<file path="src/rtl/serial_tx_pkg.sv">
// Shared types and helpers for the serial pattern transmitter.
// PARITY_TX_EN (optional define) appends one even-parity bit to every frame.
package serial_tx_pkg;

  typedef enum logic [1:0] {
    ST_IDLE  = 2'b00,
    ST_SHIFT = 2'b01,
    ST_GAP   = 2'b10
  } tx_state_t;

`ifdef PARITY_TX_EN
  localparam int PARITY_BITS = 1;
`else
  localparam int PARITY_BITS = 0;
`endif

  // Frame length in bits for a given word width, including the optional parity bit.
  function automatic int frame_len(input int width);
    return width + PARITY_BITS;
  endfunction

endpackage

</file>
<file path="src/rtl/serial_pattern_tx_piso_shift.sv">
// Parallel-load, left-shifting register; q_msb is the register's top bit.
// Used by serial_pattern_tx (PARITY_TX_EN does not affect this block).
module piso_shift #(
  parameter int WIDTH = 8
) (
  input  logic             clk,
  input  logic             rst,
  input  logic             load,
  input  logic             shift,
  input  logic [WIDTH-1:0] d,
  output logic             q_msb
);

  logic [WIDTH-1:0] sreg;

  always_ff @(posedge clk) begin
    if (rst) begin
      sreg <= '0;
    end else if (load) begin
      sreg <= d;
    end else if (shift) begin
      sreg <= {sreg[WIDTH-2:0], 1'b0};
    end
  end

  assign q_msb = sreg[WIDTH-1];

endmodule

</file>
<file path="src/rtl/serial_pattern_tx.sv">
// Parallel-to-serial transmitter: valid/ready word in, MSB-first bit stream out.
// Define PARITY_TX_EN to append an even-parity bit after the LSB of each frame.
module serial_pattern_tx
  import serial_tx_pkg::*;
#(
  parameter int WIDTH = 8,
  parameter int GAP   = 1
) (
  input  logic             clk,
  input  logic             rst,
  input  logic [WIDTH-1:0] load_data,
  input  logic             load_valid,
  output logic             load_ready,
  output logic             x_out,
  output logic             x_valid,
  output logic             busy,
  output logic             done
);

  localparam int FRAME_LEN = frame_len(WIDTH);
  localparam int CW        = $clog2(WIDTH + 1);
  localparam logic [CW-1:0] CNT_LOAD = CW'(FRAME_LEN - 1);
  localparam logic [3:0]    GAP_LOAD = 4'((GAP > 0) ? GAP - 1 : 0);

  tx_state_t     state, state_next;
  logic [CW-1:0] bit_cnt;
  logic [3:0]    gap_cnt;
  logic          accept, shift_en, last_bit, gap_last;
  logic          q_msb, next_bit;

  assign last_bit = (bit_cnt == '0);
  assign gap_last = (gap_cnt == 4'd0);

  // The shifter is loaded one bit ahead, so q_msb always holds the bit due next cycle.
  piso_shift #(.WIDTH(WIDTH)) u_piso (
    .clk   (clk),
    .rst   (rst),
    .load  (accept),
    .shift (shift_en),
    .d     ({load_data[WIDTH-2:0], 1'b0}),
    .q_msb (q_msb)
  );

`ifdef PARITY_TX_EN
  logic parity_q;

  always_ff @(posedge clk) begin
    if (rst) begin
      parity_q <= 1'b0;
    end else if (accept) begin
      parity_q <= ^load_data;
    end
  end

  assign next_bit = (bit_cnt == CW'(1)) ? parity_q : q_msb;
`else
  assign next_bit = q_msb;
`endif

  always_ff @(posedge clk) begin
    if (rst) begin
      state <= ST_IDLE;
    end else begin
      state <= state_next;
    end
  end

  always_comb begin
    state_next = state;
    accept     = 1'b0;
    shift_en   = 1'b0;
    case (state)
      ST_IDLE: begin
        if (load_valid) begin
          accept     = 1'b1;
          state_next = ST_SHIFT;
        end
      end
      ST_SHIFT: begin
        if (last_bit) begin
          state_next = (GAP > 0) ? ST_GAP : ST_IDLE;
        end else begin
          shift_en = 1'b1;
        end
      end
      ST_GAP: begin
        if (gap_last) begin
          state_next = ST_IDLE;
        end
      end
      default: state_next = ST_IDLE;
    endcase
  end

  // Status outputs are registered copies of the upcoming state.
  always_ff @(posedge clk) begin
    if (rst) begin
      bit_cnt    <= '0;
      gap_cnt    <= 4'd0;
      x_out      <= 1'b0;
      x_valid    <= 1'b0;
      busy       <= 1'b0;
      done       <= 1'b0;
      load_ready <= 1'b1;
    end else begin
      load_ready <= (state_next == ST_IDLE);
      busy       <= (state_next != ST_IDLE);
      x_valid    <= (state_next == ST_SHIFT);
      done       <= (state == ST_SHIFT) && last_bit;
      if (accept) begin
        bit_cnt <= CNT_LOAD;
        x_out   <= load_data[WIDTH-1];
      end else if (shift_en) begin
        bit_cnt <= bit_cnt - CW'(1);
        x_out   <= next_bit;
      end else begin
        x_out <= 1'b0;
      end
      if ((state == ST_SHIFT) && last_bit) begin
        gap_cnt <= GAP_LOAD;
      end else if ((state == ST_GAP) && !gap_last) begin
        gap_cnt <= gap_cnt - 4'd1;
      end
    end
  end

endmodule

</file>
<file path="config.mk">
export PLATFORM = ihp-sg13g2
export DESIGN_NAME = serial_pattern_tx
export DESIGN_NICKNAME = d
export VERILOG_FILES = /design/src/rtl/serial_tx_pkg.sv /design/src/rtl/serial_pattern_tx_piso_shift.sv /design/src/rtl/serial_pattern_tx.sv
export SDC_FILE = /design/constraint.sdc
export NUM_CORES = 1
export LEC_CHECK = 0
export ABC_AREA = 1
export BUFFER_PORTS_ARGS = -buffer_cell sg13g2_buf_2
export CAP_MARGIN = 10
export CORE_AREA = 18 18 81 84
export CTS_CLUSTER_SIZE = 7
export DETAILED_ROUTE_END_ITERATION = 16
export DIE_AREA = 0 0 99 102
export GPL_TIMING_DRIVEN = 0
export PLACE_DENSITY_LB_ADDON = 0.05
export SYNTH_ARGS = -nofsm -noshare
export SYNTH_HDL_FRONTEND = slang
export SYNTH_SLANG_ARGS = --single-unit
export TNS_END_PERCENT = 50
</file>
<file path="constraint.sdc">
create_clock -name clk -period 1.81 [get_ports clk]
set_clock_uncertainty 0.2 [all_clocks]
set_input_delay 0.2715 -clock clk [delete_from_list [all_inputs] [get_ports clk]]
set_output_delay 0.2715 -clock clk [all_outputs]
set_load 0.05 [all_outputs]
</file>
# Word level (Yosys, flattened, before mapping)
# Index checks and enable logic that the tools add are counted.
word_totals:
  register_bits: 22
  inputBits: 11
  wordCells: 40
op_classes:
  addsub: 2
  n_eq_ne: 3
  n_mux: 14
  reduce_logical: 11
op_table:
  columns: ["operator", "n"]
  rows:
  - ["two-way mux 8 bit", 2]
  - ["logical NOT 4 bit", 2]
  - ["subtractor 4 x 1 -> 4 bit, second input constant", 2]
  - ["two-way mux 1 bit", 6]
  - ["two-way mux 2 bit", 3]
  - ["two-way mux 3 bit", 2]
  - ["case mux 2 bit (3 select lines)", 1]
  - ["== test 2 x 1 -> 1 bit, second input constant", 2]
  - ["logical NOT 2 bit", 2]
  - ["nonzero test 2 bit", 2]
  - ["OR reduction 2 bit", 2]
  - ["== test 2 bit, second input constant", 1]
  - ["logical AND 1 bit", 2]
  - ["logical NOT 1 bit", 1]

# Depth between registers and ports, before layout
# Gate-level depths: netlist (run 1).
depth:
  depth_word: 5
  ltp_mapped: 8

# Cells and area by module
# Synthesis (run 1) repeated with hierarchy kept, for this count alone.
unflattened:
  hier_cells: 132
  area_unflattened_um2: 2030.3
by_module_without_submodules:
  columns: ["mod", "instances", "cells_per_inst", "area_per_inst_um2", "seq_area_each_um2"]
  rows:
  - ["serial_pattern_tx", 1, 75, 1206.6, 685.8]
  - ["piso_shift", 1, 57, 823.7, 391.9]

# Worst setup path before layout (run 1)
# OpenSTA, ideal clock, no wires.
synth_timing:
  path_type: "register to register"
  startpoint: "reg state[0]"
  endpoint: "reg u_piso.sreg[4]"
  setup_time_ns: 0.126
  arrival_ns: 0.827
  t_required_ns: 1.484
  setup_slack_ns: 0.657
  path_stages_with_launch: 8
  n_path_buf: 1
  period_less_slack_ns: 1.153
  cell_sequence: "dfrbpq_1 -> nor2_2 -> nand2_2 -> buf_4 -> nand2_2 -> nand2_1 -> nand2_1 -> a21oi_1"
synth_via:
  elab_chain_cells: 3
  elab_cells_between_ends: 6
synth_rtl:
  columns: ["element", "line", "source"]
  rows:
  - ["start: declaration", "serial_pattern_tx.sv:25", "tx_state_t state, state_next;"]
  - ["start signal: assignment", "serial_pattern_tx.sv:64", "state <= state_next;"]
  - ["== test 2 x 1 -> 1 bit or logical NOT 2 bit (tied branches)", "serial_pattern_tx.sv:72", "case (state)"]
  - ["two-way mux 1 bit", "serial_pattern_tx.sv:72", null]
  - ["nonzero test 2 bit (no line) or two-way mux 8 bit (tied branches)", null, null]
  - ["end signal: assignment", "serial_pattern_tx_piso_shift.sv:22", "sreg <= {sreg[WIDTH-2:0], 1'b0};"]
  - ["end: declaration", "serial_pattern_tx_piso_shift.sv:14", "logic [WIDTH-1:0] sreg;"]
# Several ways; a longest one is shown, not always the timed one.
# A chain may end at the register's enable or synchronous reset.

# Worst setup path in the final report (run 1)
# Same ends and word-level chain as after synthesis.

==> out/summary.txt, run 1 <==
status - complete, no violations
synth unique cells - 18
die area - 10,100 µm²
PwrDens - 423.4 nW/µm²
worst r2r src - state[0]
Port-buffer cells - 15
Routed WL - 3031 µm
Fmax - 777.8 MHz
Reg clk slew, reported paths - 0.07 ns
critical path peak fanout - 8
top-area cell type share of the netlist area - 53.95%
Hold Startpoint - rst
RSZ-0062 raised after global routing - no
core footprint - 4010 µm²
CTS Sinks - 21
Worst IR Drop VDD - 3003 µV
vias per inst - 5.053
CTS root buf - buf_2
CTS H-Tree Depth - 2
Well Taps - 0
Fin. Hold Viols - 0
Die Y - 102 µm
WP data arrival - 1.16 ns
setup bufs post-CTS - 0
num rows - 17
initial antenna violation count - 0
starting density of the core - 47.56%
Area Overhead vs Synth - 18.74%
post-route DRC violation count - 0
min cycle time layout - 1.286 ns
static leakage - 0.1128 µW
fin crit share - 71.03%
Initial DRC Count - 54
top post-synthesis cells by area - dfrbpq_1 (54%), nand2_1 (9.1%), a21oi_1 (9.0%)
crit path launch - state[0]
post-CTS sizing - 0
Slew @ Worst Pin - 0.2013 ns
number of global-route vias before repair - 879
WHS - 0.02043 ns
Req. time, crit path - 1.68 ns
Final #Nets - 180
antenna diode count - 0
largest net degree at the start of global routing - 9
cells after synthesis - 125
clk buf depth - 2
I/O pin total - 16
dpl ws - 0.4883 ns
hold depth - 2
fillcell total - 248
critical setup path kind - flop to flop
Avg Cell Area, Syn - 15.26 µm²
worst setup margin - 0.5244 ns
DRT Pass-1 Iters - 4
register area share after synthesis - 53.95%
DR vias - 859
die width - 99 µm
post-route ant nets - 0
max-cap violations - 0
Netlist Area Pre-Place - 1907 µm²
worst reg2reg endpoint - u_piso.sreg[4]
GRT Total Usage - 4.652%
Hold-fix buffers, CTS - 0
Startpoint Class - flop
max-fanout violation count - 0
final count of pins violating max slew - 0
setup tns final - 0 ns
WL/cell - 17.83 µm
setup violators final - 0
relative slew slack - 91.97%
Hold Path Sink - bit_cnt[1]
global-route wire length before repair - 5148 µm
TritonCTS Buffers - 5
CTS tree - built
Detail Placement HPWL - 2429 µm
GP Congestion - 0.4735
Worst Reg-to-Reg Cells - 8
number of synthesis warnings - 1
area leader, netlist - dfrbpq_1
ratio of cells with drive above 1 in the final layout - 22.94%
worst hold path class - primary input to flop
Seq cells post-synth - 21
R2R Setup Slk - 0.52 ns
total grt overflow - 0
CP Capture Type - flop
Worst-Skew Late Latency - 0.20 ns
[how the worst max path moves through the flow]
stage	endpoint	depth (start not counted)
3_3_place_gp	load_ready	7
4_1_cts	u_piso.sreg[4]	8
3_5_place_dp	u_piso.sreg[4]	8
6_report	u_piso.sreg[4]	8
2_1_floorplan	u_piso.sreg[4]	7
5_1_grt	u_piso.sreg[4]	8
[layout by cell type, fill, tap and decap left out, types with 5 or more instances in the layout]
master    synthesis  layout
nand2_1          24      24
dfrbpq_1         21      21
tiehi             1      21
buf_2             0      20
a21oi_1          19      19
nand3_1          14      14
inv_1             9      12
nor2_1           12      12
nand2_2           8       8
nor2_2            5       5
[power breakdown]
| group | switching (µW) | internal (µW) |
|---|---|---|
| registers | 12.3 | 661 |
| clock network | 100 | 60.2 |
| logic | 84.3 | 41.0 |
[worst max-delay path: stages, from the launching register on]
cell      delay [ns]
dfrbpq_1        0.24
nor2_2          0.09
nand2_2         0.07
buf_4           0.11
buf_1           0.19
nand2_2         0.08
nand2_1         0.05
nand2_1         0.06
a21oi_1         0.07
[synthesized netlist by cell type]
cell	number
nor2_2	5
nand2b_2	1
buf_1	1
o21ai_1	1
nand2b_1	1
nor2_1	12
tiehi	1
nor3_1	2
buf_4	1
a21oi_1	19
nand2_1	24
dfrbpq_1	21
nand2_2	8
or2_1	1
inv_2	3
nor3_2	1
nand3_1	14
inv_1	9
[flip-flops by register name, indices dropped and copies added, names as in the netlist]
signal       count
gap_cnt          4
busy             1
done             1
x_out            1
u_piso.sreg      7
bit_cnt          4
state            2
load_ready       1
[final cells by class]
type / count / area (µm²) / share of cell area, %
Buffer: 2 / 21.77 / 0.9615
Clock buffer: 5 / 45.36 / 2.003
Clock inverter: 3 / 16.33 / 0.7212
Inverter: 12 / 70.76 / 3.125
Multi-Input combinational cell: 89 / 778.4 / 34.38
Sequential cell: 21 / 1029 / 45.43
Tie cell: 21 / 152.4 / 6.731
Timing Repair Buffer: 17 / 150.6 / 6.651
[cells by family (layout without fill, tap and decap cells)]
family | count (synthesis) | after routing | synth area share (%)
buffers and inverters | 14 | 39 | 4.853
AO/OA/AOI/OAI | 20 | 20 | 9.515
flip-flops | 21 | 21 | 53.95
other | 1 | 21 | 0.3806
AND/OR/NAND/NOR | 69 | 69 | 31.30
[metal layers]
metal | wire length, µm | global-route usage (%)
Metal2 | 1698 | 11.57
Metal4 | 51 | 0
Metal3 | 1282 | 7.432
Metal5 | 0 | 0
[through the flow]
step	util, %	total power, µW	cell area, µm²	cells
3_3_place_gp	54.57	805.2	2188	160
2_1_floorplan	-	771.9	2052	145
5_1_grt	56.47	998.1	2264	170
3_5_place_dp	54.93	810.6	2203	162
6_report	56.47	958.7	2264	170
4_1_cts	56.47	965.8	2264	170
No activity file was read; power rests on OpenSTA's default activity.
==> inputs of run 2 (changes only) <==
--- a/config.mk
+++ b/config.mk
@@ -5,7 +5,7 @@
 export SDC_FILE = /design/constraint.sdc
 export NUM_CORES = 1
 export LEC_CHECK = 0
-export ABC_AREA = 1
+export ABC_AREA = 0
 export BUFFER_PORTS_ARGS = -buffer_cell sg13g2_buf_2
 export CAP_MARGIN = 10
 export CORE_AREA = 18 18 81 84
==> constraint.sdc (replaced) <==
create_clock -name clk -period 1.3 [get_ports clk]
set_clock_uncertainty 0.2 [all_clocks]
set_input_delay 0.195 -clock clk [delete_from_list [all_inputs] [get_ports clk]]
set_output_delay 0.195 -clock clk [all_outputs]
set_load 0.05 [all_outputs]
==> out/summary.txt, run 2 <==
CTS H-Tree Depth - 2
max-cap violations - 0
CP top delay family - buffers and inverters
fin crit share - 93.56%
DRT Pass-1 Iters - 4
most frequent cells in the layout - buf_2 (22), tiehi (21), dfrbpq_1 (20), a21oi_1 (16), o21ai_1 (13)
setup tns final - 0 ns
CP Capture Type - flop
register area share after synthesis - 56.87%
global-route wire length before repair - 4917 µm
CTS root buf - buf_2
core footprint - 4010 µm²
CP Cell Sequence - nor2b_2, buf_4, buf_2, nand4_1, buf_1, a21oi_1
Critical Path Slowest Stage Cell - dfrbpq_2
Die Y - 102 µm
Total Power - 1354 µW
synth unique cells - 26
count leader, synth - dfrbpq_1
cells after synthesis - 104
critical setup path kind - flop to flop
worst reg2reg endpoint - state[1]
placed cell area - 2112 µm²
R2R Setup Slk - 0.08 ns
ys flop type - dfrbpq_1
CTS Sinks - 21
die area - 10,100 µm²
Detail Placement HPWL - 2129 µm
Seq cells post-synth - 21
CP Buf/Inv Count - 3
Area Overhead vs Synth - 27.58%
GRT Total Usage - 4.579%
Initial DRC Count - 25
Metal3 wire len - 1214 µm
synth cell count leaders - dfrbpq_1 (21), a21oi_1 (16), o21ai_1 (13)
post-route DRC violation count - 0
WL/cell - 18.51 µm
design area - 2308 µm²
worst r2r src - state[0]
Well Taps - 0
CP max stage delay - 0.21 ns
critical path peak fanout - 8
GP Congestion - 0.4740
worst hold path class - primary input to flop
PwrDens - 586.8 nW/µm²
Port-buffer cells - 15
post-route ant nets - 0
hold depth - 3
number of global-route vias before repair - 845
starting density of the core - 45.11%
TritonCTS Buffers - 5
biggest regs - u_piso.sreg x7, bit_cnt x4, gap_cnt x4
ratio of cells with drive above 1 in the final layout - 18.35%
vias per inst - 5.044
num rows - 17
static leakage - 0.1162 µW
crit path launch - state[0]
WHS - 0.005881 ns
Slew @ Worst Pin - 0.1795 ns
initial antenna violation count - 0
uppermost routed layer - Metal4
Worst IR Drop VDD - 3837 µV
cell count along the critical path - 6
Fmax - 822.2 MHz
most common cell after layout, fill and taps aside - buf_2
CTS tree - built
final count of pins violating max slew - 0
Reg clk slew, reported paths - 0.07 ns
number of synthesis warnings - 1
Worst-Skew Late Latency - 0.20 ns
total grt overflow - 0
Metal2 Wirelength - 1659 µm
Largest Register - u_piso.sreg
Worst Reg-to-Reg Cells - 6
max-fanout violation count - 0
Routed WL - 2924 µm
Metal4 Wirelength - 50 µm
worst setup margin - 0.08374 ns
Startpoint Class - flop
Worst setup endpoint - state[1]
die width - 99 µm
relative slew slack - 92.84%
Final #Nets - 168
Largest register FFs - 7
dpl ws - -0.01781 ns
Avg Cell Area, Syn - 17.39 µm²
setup violators final - 0
clk buf depth - 2
antenna diode count - 0
Req. time, crit path - 1.18 ns
min cycle time layout - 1.216 ns
I/O pin total - 16
largest net degree at the start of global routing - 9
WP data arrival - 1.09 ns
top-area cell type share of the netlist area - 56.87%
top post-synthesis cells by area - dfrbpq_1 (57%), a21oi_1 (8.0%), o21ai_1 (6.5%)
Fin. Hold Viols - 0
area leader, netlist - dfrbpq_1
Netlist Area Pre-Place - 1809 µm²
status - complete, no violations
DR vias - 797
## run 2: cell count changes after synthesis, sizes merged, moves of 2 or more
cell,previous run,this run
a21oi,19,16
and2,0,2
buf,2,5
inv,12,8
mux2,0,4
nand2,32,7
nand3,14,2
nor2,17,8
nor2b,0,4
nor3,3,0
nor4,0,2
o21ai,1,13
or3,0,2
## run 2: metal layers
| metal | GRT usage [%] | vias up |
|---|---|---|
| Metal5 | 0 | - |
| Metal4 | 0 | 0 |
| Metal3 | 6.726 | 12 |
| Metal2 | 12.13 | 327 |
| Metal1 | - | 458 |
## run 2: worst min-delay path, stage by stage
cell	delay [ns]
buf_2	0.06
o21ai_1	0.09
a21oi_1	0.04
## run 2: worst min path at each step
stage | start | to | slack (ns)
2_1_floorplan | rst | bit_cnt[3] | 0.06
3_5_place_dp | gap_cnt[3] | gap_cnt[3] | 0.09
5_1_grt | load_data[3] | u_piso.sreg[4] | -0.0001
3_3_place_gp | gap_cnt[3] | gap_cnt[3] | 0.08
6_report | load_data[3] | u_piso.sreg[4] | 0.006
4_1_cts | load_data[7] | x_out | 0.004
## run 2: what timing repair did
item / in CTS / in global routing
resized for setup: 0 / 5
setup buffers: 1 / 0
hold endpoints to repair: 6 / 1
pin swaps: 1 / 1
cloned: 0 / 0
endpoints found under the setup margin: 4 / 10
hold buffers: 6 / 1
## run 2: logic make-up (layout without fill, tap and decap cells)
family	count (synthesis)	after routing	share of synthesized area (%)
buf+inv	13	47	5.216
other cells	1	21	0.4012
flops	21	21	56.87
mux	4	4	4.012
simple gates	33	33	16.85
compound gates	32	32	16.65
## run 2: stage by stage
stage               utilization [%]  cells
floorplan                         -    124
global placement              52.13    139
detailed placement            52.67    142
CTS                           56.83    157
global route                  57.56    158
finish                        57.56    158
## run 2: final cells by class
type                       count  area (µm²)
fill                         234        1702
multi-input combinational     69       685.8
buffer                         5       50.80
clock buffer                   5       45.36
clock inverter                 3       16.33
inverter                       8       43.55
tie                           21       152.4
timing repair buffer          26       283.0
sequential                    21        1031
## run 2: power by group
part,total (µW),switching (µW),internal (µW)
Combinational,190,107,82.3
Sequential,937,13.3,924
Clock,228,144,83.8
==> inputs of run 3 (changes only) <==
--- a/config.mk
+++ b/config.mk
@@ -5,7 +5,7 @@
 export SDC_FILE = /design/constraint.sdc
 export NUM_CORES = 1
 export LEC_CHECK = 0
-export ABC_AREA = 0
+export ABC_AREA = 1
 export BUFFER_PORTS_ARGS = -buffer_cell sg13g2_buf_2
 export CAP_MARGIN = 10
 export CORE_AREA = 18 18 81 84
@@ -17,4 +17,4 @@
 export SYNTH_ARGS = -nofsm -noshare
 export SYNTH_HDL_FRONTEND = slang
 export SYNTH_SLANG_ARGS = --single-unit
-export TNS_END_PERCENT = 50
+export TNS_END_PERCENT = 100
==> out/summary.txt, run 3 (synthesis results as in run 1) <==
CP Cell Sequence - nor2_2, nand2_2, buf_4, buf_2, nand2_2, nand2_1, nand2_1, a21oi_1
WL/cell - 17.44 µm
Gate power share - 13.6%
CP Capture Type - flop
I/O pin total - 16
setup tns final - 0 ns
Detail Placement HPWL - 2429 µm
Metal3 GRT Util - 7.469%
Area Overhead vs Synth - 21.79%
dpl ws - 0.01998 ns
initial antenna violation count - 0
Clk network pwr share - 16.6%
worst setup margin - 0.1046 ns
min cycle time layout - 1.195 ns
most frequent cells in the layout - nand2_1 (24), dfrbpq_1 (21), tiehi (21), buf_2 (21), a21oi_1 (19)
final cell count without fillers - 174
fin crit share - 91.95%
global-route wire length before repair - 5169 µm
most common cell after layout, fill and taps aside - nand2_1
Metal2 usage - 11.57%
Initial DRC Count - 45
Worst-Skew Late Latency - 0.20 ns
post-route ant nets - 0
max-fanout violation count - 0
status - complete, no violations
Routed WL - 3034 µm
CTS tree - built
num rows - 17
Well Taps - 0
footprint of the multi-input gates - 778.4 µm²
switching power - 274.3 µW
total grt overflow - 0
area occupied by registers - 1029 µm²
Util after Layout - 57.92%
GP Congestion - 0.4735
final count of pins violating max slew - 0
Fin. Hold Viols - 0
R2R Setup Slk - 0.10 ns
starting density of the core - 47.56%
CTS root buf - buf_2
Largest register FFs - 7
Sw Share - 20.44%
die width - 99 µm
fillcell total - 244
setup violators final - 0
Most Crowded Layer GR - Metal2
DRT Pass-1 Iters - 4
PwrDens - 577.8 nW/µm²
max-cap violations - 0
largest net degree at the start of global routing - 9
placed cell area - 2203 µm²
RSZ-0062 raised after global routing - no
Slew @ Worst Pin - 0.1720 ns
Reg clk slew, reported paths - 0.07 ns
Internal Dissipation - 1068 µW
design area - 2322 µm²
number of global-route vias before repair - 893
Largest Register - u_piso.sreg
Req. time, crit path - 1.18 ns
DR vias - 862
core footprint - 4010 µm²
WP data arrival - 1.08 ns
CTS H-Tree Depth - 2
ratio of cells with drive above 1 in the final layout - 22.99%
antenna diode count - 0
post-route DRC violation count - 0
Startpoint Class - flop
vias per inst - 4.954
relative slew slack - 93.14%
GRT Total Usage - 4.662%
biggest regs - u_piso.sreg x7, bit_cnt x4, gap_cnt x4
Final #Nets - 184
worst hold path class - primary input to flop
critical setup path kind - flop to flop
clk buf depth - 2
TritonCTS Buffers - 5
critical path peak fanout - 8
Fmax - 836.6 MHz
Critical Path Slowest Stage Cell - dfrbpq_1
CTS Sinks - 21
Cells after DPL - 162
static leakage - 0.1106 µW
die area - 10,100 µm²
CP max stage delay - 0.23 ns
Port-buffer cells - 15
Metal4 Resource Use GR - 0%
Worst IR Drop VDD - 4139 µV
Die Y - 102 µm
Sequential Power Share - 69.8%
-- run 3: path summary, 6_finish.rpt --
| check | from | endpoint | depth (start not counted) |
|---|---|---|---|
| setup reg to reg | state[0] | u_piso.sreg[4] | 8 |
| hold reg to reg | u_piso.sreg[2] | u_piso.sreg[2] | 2 |
| hold / removal | load_data[6] | u_piso.sreg[7] | 3 |
| setup / recovery | state[0] | u_piso.sreg[4] | 8 |
-- run 3: metrics by stage --
step | total power [µW] | hold slack (ns)
2_1_floorplan | 1075 | 0.05372
3_3_place_gp | 1121 | 0.07523
3_5_place_dp | 1129 | 0.09120
4_1_cts | 1351 | 0.03238
5_1_grt | 1398 | 0.01874
6_report | 1342 | 0.03797
-- run 3: layout make-up --
type | count | area share [%]
Sequential cell | 21 | 44.30
Multi-Input combinational cell | 89 | 33.52
Timing Repair Buffer | 21 | 8.984
Tie cell | 21 | 6.563
Inverter | 12 | 3.047
Clock buffer | 5 | 1.953
Buffer | 2 | 0.9375
Clock inverter | 3 | 0.7031
-- run 3: per-layer routing --
metal,up-vias,wire [µm]
Metal4,0,63
Metal2,345,1696
Metal3,18,1274
Metal5,-,0
Metal1,499,-
-- run 3: timing repair --
action,CTS,global route
setup buffers,0,1
endpoints found under the setup margin,1,2
pin swaps,0,1
gates resized for setup,1,0
hold buffers,3,0
hold endpoints to repair,4,0
-- run 3: critical path, delay by kind of cell, from the launching register on --
kind	cells	cell delay [ns]
DFF	1	0.23
AOI/OAI and AO/OA	1	0.06
and+or+nand+nor	5	0.34
buffers and inverters	2	0.23
-- run 3: power groups by stage --
stage / clock, µW / combinational (µW) / sequential, µW
after floorplan: 0 / 103 / 972
after global placement: 0 / 170 / 951
after detailed placement: 0 / 175 / 953
after CTS: 232 / 182 / 937
after global routing: 255 / 205 / 938
final: 223 / 182 / 937
